## config.mk

```make
export PLATFORM = asap7
export DESIGN_NAME = regfile_wb_arbiter
export DESIGN_NICKNAME = d
export VERILOG_FILES = /design/src/rtl/regfile_wb_arbiter.sv
export SDC_FILE = /design/constraint.sdc
export NUM_CORES = 1
export LEC_CHECK = 0
export ABC_CLOCK_PERIOD_IN_PS = 225
export BUFFER_PORTS_ARGS = -buffer_cell BUFx2_ASAP7_75t_R
export CORE_AREA = 1.5 1.5 7.7 7.9
export CORNER = TC
export DETAILED_ROUTE_END_ITERATION = 10
export DIE_AREA = 0 0 9.2 9.4
export PLACE_DENSITY = 0.76
export REMOVE_ABC_BUFFERS = 1
export SLEW_MARGIN = 30
export SYNTH_ARGS = -nofsm -noshare
export SYNTH_HDL_FRONTEND = slang
export SYNTH_SLANG_ARGS = --single-unit
```

## constraint.sdc

```tcl
# times in ps, capacitances in fF
create_clock -name clk -period 225 [get_ports clk]
set_input_delay 22.5 -clock clk [delete_from_list [all_inputs] [get_ports clk]]
set_output_delay 22.5 -clock clk [all_outputs]
set_load 0.5 [all_outputs]
```

## src/rtl/regfile_wb_arbiter.sv

```systemverilog
// Round-robin writeback arbiter for the register file write port, with a pending-write scoreboard.
// Optional forwarding compare port enabled by defining WB_FWD_EN.
module regfile_wb_arbiter #(
  parameter int NUM_REQ = 2,
  parameter int ADDR_W  = 3,
  parameter int DATA_W  = 8
) (
  input  logic                        clk,
  input  logic                        reset_n,
  input  logic [NUM_REQ-1:0]          req_valid,
  input  logic [NUM_REQ*ADDR_W-1:0]   req_reg,
  input  logic [NUM_REQ*DATA_W-1:0]   req_data,
  output logic [NUM_REQ-1:0]          req_ready,
  input  logic                        wb_stall,
  output logic                        RegWrite,
  output logic [ADDR_W-1:0]           write_reg,
  output logic signed [DATA_W-1:0]    write_data,
  output logic [(1<<ADDR_W)-1:0]      pending
`ifdef WB_FWD_EN
  ,
  input  logic [ADDR_W-1:0]           fwd_reg,
  output logic                        fwd_valid,
  output logic signed [DATA_W-1:0]    fwd_data
`endif
);

  localparam int PTR_W = (NUM_REQ > 2) ? 2 : 1;

  typedef enum logic [1:0] {IDLE, GRANT, HOLD} state_t;

  state_t                    state, state_nxt;
  logic [PTR_W-1:0]          ptr, ptr_nxt;
  logic                      arb_en;
  logic                      accept_p0;
  logic [NUM_REQ-1:0]        grant_p0;
  logic [ADDR_W-1:0]         sel_reg_p0;
  logic signed [DATA_W-1:0]  sel_data_p0;
  logic [(1<<ADDR_W)-1:0]    pending_nxt;

  // Stage p0: two passes over the requesters emulate a search that starts at ptr and wraps.
  always_comb begin
    arb_en      = reset_n && (state != HOLD) && !wb_stall;
    accept_p0   = 1'b0;
    grant_p0    = '0;
    sel_reg_p0  = '0;
    sel_data_p0 = '0;
    ptr_nxt     = ptr;
    for (int p = 0; p < 2; p++) begin
      for (int i = 0; i < NUM_REQ; i++) begin
        if (arb_en && !accept_p0 && req_valid[i] &&
            ((p == 0) ? (i >= int'(ptr)) : (i < int'(ptr)))) begin
          accept_p0   = 1'b1;
          grant_p0[i] = 1'b1;
          sel_reg_p0  = req_reg[i*ADDR_W +: ADDR_W];
          sel_data_p0 = req_data[i*DATA_W +: DATA_W];
          ptr_nxt     = (i == NUM_REQ-1) ? '0 : PTR_W'(i + 1);
        end
      end
    end
  end

  assign req_ready = grant_p0;

  always_comb begin
    state_nxt = state;
    RegWrite  = 1'b0;
    case (state)
      IDLE: begin
        if (accept_p0) state_nxt = GRANT;
      end
      GRANT: begin
        RegWrite = !wb_stall;
        if (wb_stall)       state_nxt = HOLD;
        else if (accept_p0) state_nxt = GRANT;
        else                state_nxt = IDLE;
      end
      HOLD: begin
        if (!wb_stall) state_nxt = GRANT;
      end
      default: state_nxt = IDLE;
    endcase
  end

  // A same-cycle retire and accept of one register leaves its bit set.
  always_comb begin
    pending_nxt = pending;
    if (RegWrite)  pending_nxt[write_reg]  = 1'b0;
    if (accept_p0) pending_nxt[sel_reg_p0] = 1'b1;
  end

  // Stage p1: registered write command and scoreboard.
  always_ff @(posedge clk or negedge reset_n) begin
    if (!reset_n) begin
      state      <= IDLE;
      ptr        <= '0;
      write_reg  <= '0;
      write_data <= '0;
      pending    <= '0;
    end else begin
      state   <= state_nxt;
      ptr     <= ptr_nxt;
      pending <= pending_nxt;
      if (accept_p0) begin
        write_reg  <= sel_reg_p0;
        write_data <= sel_data_p0;
      end
    end
  end

`ifdef WB_FWD_EN
  always_comb begin
    fwd_valid = (state != IDLE) && (write_reg == fwd_reg);
    fwd_data  = fwd_valid ? write_data : '0;
  end
`endif

endmodule
```

# Word-level counts from Yosys, hierarchy flattened
# Index checks and enable logic that the tools add are counted.
dict set report classes {
  magnitude_cmp 6
  eq_ne 5
  mux 26
  bitwise_logic 3
  n_reduce_logical 17
}
# op count
set ops {}
lappend ops {{$mux 8} 5}
lappend ops {{$mux 1} 12}
lappend ops {{$logic_and 1x1->1} 11}
lappend ops {{$mux 3} 3}
lappend ops {{$and 8x8->8} 1}
lappend ops {{$lt 3x4->1 const B} 2}
lappend ops {{$not 8->8} 1}
lappend ops {{$or 8x8->8} 1}
lappend ops {{$demux 1 s3} 2}
lappend ops {{$ge 3x1->1 const B} 2}
lappend ops {{$mux 2} 3}
lappend ops {{$ne 2x2->1 const B} 3}
lappend ops {{$pmux 2 s3} 1}
lappend ops {{$logic_not 1->1} 3}
lappend ops {{$reduce_bool 3->1} 1}
lappend ops {{$eq 2x1->1 const B} 1}
lappend ops {{$eq 2x2->1 const B} 1}
lappend ops {{$logic_not 2->1} 1}
lappend ops {{$reduce_and 2->1} 1}
lappend ops {{$ge 1x1->1 const A} 1}
lappend ops {{$lt 1x1->1 const A} 1}
dict set report word_totals {
  register_bits 22
  out_inout_bits 22
}

# Depth between registers and ports, before layout
dict set report depth {
  ltp_word 21
  depth_mapped 7
  mapped_depth_nobuf 5
}

# Worst setup path before layout
# Ideal clock, no wire load.
dict set report synth_timing {
  path_kind {register to register}
  startpoint {register state[0]}
  endpoint {register write_data[2]}
  setup_ps 19.2
  arrival_ps 236.8
  required_time_ps 205.8
  setup_slack_ps -31.1
  path_stages_with_launch 8
  period_less_slack_ps 256.1
  path_cell_list {DFFASRHQNx1 -> INVx1 -> OA211x2 -> BUFx6f -> OA211x2 -> BUFx6f -> NOR2x2 -> AO222x2}
}
dict set report synth_via {
  elab_chain_cells 15
  elab_cells_between_ends 18
}
# item line_no
set synth_lines {}
lappend synth_lines {{start, declared} 31} ;# state_t state, state_nxt;
lappend synth_lines {{start signal, assigned} 100} ;# state <= state_nxt;
lappend synth_lines {{$ne 2x2->1 *} 42} ;# arb_en = reset_n && (state != HOLD) && !wb_stall;
lappend synth_lines {{$logic_and 1x1->1 * (2 in a row)} 42}
lappend synth_lines {{$logic_and 1x1->1 (2 in a row)} 50} ;# if (arb_en && !accept_p0 && req_valid[i] &&
lappend synth_lines {{$mux 1} 50}
lappend synth_lines {{$logic_not 1->1} 50}
lappend synth_lines {{$logic_and 1x1->1 (2 in a row)} 50}
lappend synth_lines {{$mux 1} 50}
lappend synth_lines {{$logic_not 1->1} 50}
lappend synth_lines {{$logic_and 1x1->1 (3 in a row)} 50}
lappend synth_lines {{$mux 8 / $mux 1 (equally long branches)} 50}
lappend synth_lines {{end signal, assigned} 105} ;# write_data <= sel_data_p0;
lappend synth_lines {{end, declared} 17} ;# output logic signed [DATA_W-1:0] write_data,
# Mark *: on every way between the ends. The rest lies on a longest branch, timed or not.
# A chain may end at the register's enable or synchronous reset.

# Final worst setup path
dict set report layout_timing {
  startpoint {register state[0]}
  endpoint {output req_ready[0]}
}
dict set report layout_via {
  elab_chain_cells 15
}
# item line_no
set layout_lines {}
lappend layout_lines {{$ne 2x2->1 *} 42}
lappend layout_lines {{$logic_and 1x1->1 * (2 in a row)} 42}
lappend layout_lines {{$logic_and 1x1->1 (2 in a row)} 50}
lappend layout_lines {{$mux 1} 50}
lappend layout_lines {{$logic_not 1->1} 50}
lappend layout_lines {{$logic_and 1x1->1 (2 in a row)} 50}
lappend layout_lines {{$mux 1} 50}
lappend layout_lines {{$logic_not 1->1} 50}
lappend layout_lines {{$logic_and 1x1->1 (3 in a row)} 50}
lappend layout_lines {{$mux 1 *} 50}
lappend layout_lines {{end, declared} 13} ;# output logic [NUM_REQ-1:0] req_ready,
# Marks and branches as above.

==> results.sh <==
export IMPL_status="finished with violations"
export IMPL_violations="setup timing"
export IMPL_power_density_mw_per_mm2=15400
export IMPL_layout_common_cells="BUFx2, INVx1, DFFASRHQNx1, TIEHIx1, BUFx3"
export IMPL_core_area_um2=38.2
export IMPL_yosys_area_top_type="DFFASRHQNx1"
export IMPL_register_area_um2=8.34
export IMPL_slew_viol_final=0
export IMPL_grt_first_pass_wirelength_um=689
export IMPL_startpoint="state[0]"
export IMPL_die_h_um=9.40
export IMPL_synth_distinct_cells=23
export IMPL_layout_setup_ws_ps=-46.4
export IMPL_grt_util_m4_pct=3.28
export IMPL_fill_cells=199
export IMPL_period_share_pct=121
export IMPL_finalHoldViolCount=0
export IMPL_path_clk_slew_ps=40
export IMPL_fin_skew_ps=4.82
export IMPL_start_util_pct=43.7
export IMPL_r2r_end="write_data[0]"
export IMPL_viasPerCell=5.83
export IMPL_endpoint_kind="output pin"
export IMPL_maxCapViolCount=0
export IMPL_worstMarginPinSlew_ps=71.8
export IMPL_grtUsageTotal_pct=6.00
export IMPL_p_leak_uw=0.0201
export IMPL_grt_pass1_vias=1524
export IMPL_yosysWarnings=1
export IMPL_numCtsBuffers=3
export IMPL_drt_iter0_drc=41
export IMPL_io_buffers=48
export IMPL_synth_area_leaders="DFFASRHQNx1, AO222x2, INVx1"
export IMPL_htreeDepth=1
export IMPL_final_nets=246
export IMPL_drc=0
export IMPL_path_max_fanout=3
export IMPL_wl_per_cell_um=1.63
export IMPL_rows=23
export IMPL_rsz0062_at_grt="yes"
export IMPL_cts_root_buf="BUFx2"
export IMPL_grtUsagem2_pct=10.4
export IMPL_vias=1539
export IMPL_setup_viol=20
export IMPL_drt_antenna_violating_nets=0
export IMPL_ios=49
export IMPL_min_period_ps=271
export IMPL_die_x_um=9.20
export IMPL_fmax_mhz=3680
export IMPL_layout_commonest_cell="BUFx2"
export IMPL_vdd_drop_max_v=0.00575
export IMPL_synth_cell_area_um2=16.7
export IMPL_worst_ep_required_time_ps=203
export IMPL_cts_sinks=22
export IMPL_area_delta_synth_final_pct=55.1
export IMPL_drive_above_1_share_pct=55.5
export IMPL_r2r_start="state[0]"
export IMPL_ys_ff_latch=22
export IMPL_gr_total_overflow=0
export IMPL_place_congestion=0.533
export IMPL_worstPathArrival_ps=249
export IMPL_synthCells=113
export IMPL_dpl_hpwl_um=338
export IMPL_critPathKind="reg2out"
export IMPL_yosysSeqAreaShare_pct=49.9
export IMPL_hold_class="in2async"
export IMPL_pre_cts_slack_ps=-10.7
export IMPL_start_kind="flip-flop"
export IMPL_grtUsagem3_pct=13.6
export IMPL_totalWireLength_um=431
export IMPL_clk_latency_ps=48
export IMPL_grt_max_degree=23
export IMPL_cts_tree="built"
export IMPL_fin_cells=264
export IMPL_dp_cells=235
export IMPL_cts_buffer_depth=2
export IMPL_r2r_slack_ps=-41
export IMPL_syn_mean_instance_area_um2=0.148
export IMPL_busiest_layer="M3"
export IMPL_insertedDiodeCount=0
export IMPL_die_area_um2=86.5
export IMPL_reg2regPathDepth=7
export IMPL_multi_input_area_um2=7.03
export IMPL_dr_pass1_iters=4
export IMPL_relSlewSlack_pct=77.6
export IMPL_synth_top_cell_area_share_pct=49.9
## how the worst max path moves through the flow
| stage | end | slack [ps] | cells past startpoint |
|---|---|---|---|
| detailed placement | write_reg[0] | -11 | 7 |
| finish | req_ready[0] | -46 | 5 |
| global route | req_ready[0] | -51 | 5 |
| CTS | req_ready[0] | -51 | 5 |
| global placement | pending[0] | -5 | 6 |
| floorplan | write_data[2] | -30 | 5 |
## per-stage QoR
| step | instance area [µm²] | util, % | power [µW] | hold WS, ps | TNS, ps |
|---|---|---|---|---|---|
| after global placement | 23.2 | 60.6 | 330 | 48.1 | -16.9 |
| after detailed placement | 23.2 | 60.6 | 334 | 47.3 | -77.6 |
| after floorplan | 17.0 | - | 261 | 1.34 | -257 |
| final | 25.9 | 67.8 | 400 | 0.0931 | -496 |
| after global routing | 25.9 | 67.8 | 415 | 3.21 | -602 |
| after CTS | 25.6 | 66.9 | 398 | 2.98 | -408 |
## power breakdown
part,internal (µW),switching (µW),total [µW]
sequential,151,19.2,170
clock,15.8,36.9,52.7
combinational,100,76.8,177
total,267,133,400
## timing repair
action,4_1_cts,5_1_grt
hold endpoints to repair,31,0
setup buffers,5,3
setup endpoints to repair,19,22
pin swaps,10,10
gates cloned,0,0
hold buffers,18,0
gates resized for setup,7,4
## cells in the mapped netlist
library cell,number
AND2x2,3
AND3x1,9
AO21x1,5
AO222x2,8
AO32x1,4
BUFx2,3
BUFx3,1
BUFx6f,2
DFFASRHQNx1,22
INVx1,23
INVx2,1
NAND2x1,4
NOR2x1,1
NOR2x2,1
OA211x2,5
OA21x2,5
OAI21x1,6
OAI22x1,1
OR2x2,2
OR3x1,4
OR4x1,1
TIEHIx1,1
XOR2x2,1
## critical path, stage by stage (launching register included)
cell	delay, ps
DFFASRHQNx1	67
INVx1	14
OA211x2	36
OA211x2	45
BUFx6f	22
BUFx6f	15
## logic make-up (layout without fill, tap and decap cells)
family	Yosys count	after routing	share of synthesized area, %
flip-flops	22	22	49.9
XOR/XNOR	1	1	0.960
other	1	22	0.262
AO/OA/AOI/OAI	34	34	25.4
buffers and inverters	30	114	9.95
AND/OR/NAND/NOR	25	25	13.5
## layout make-up
cell class	count	share of cell area, %
sequential	22	32.2
multi-input combinational	60	27.1
timing repair buffer	86	26.6
tap	46	5.18
inverter	24	4.11
tie	22	3.71
clock buffer	3	0.844
clock inverter	1	0.281
## per-layer routing
layer / vias up / wire, µm
M5: 0 / 19
M6: 0 / 0
M1: 582 / -
M3: 113 / 223
M2: 817 / 132
M7: - / 0
M4: 27 / 55
Note: power is estimated with default switching activity, not from simulation.
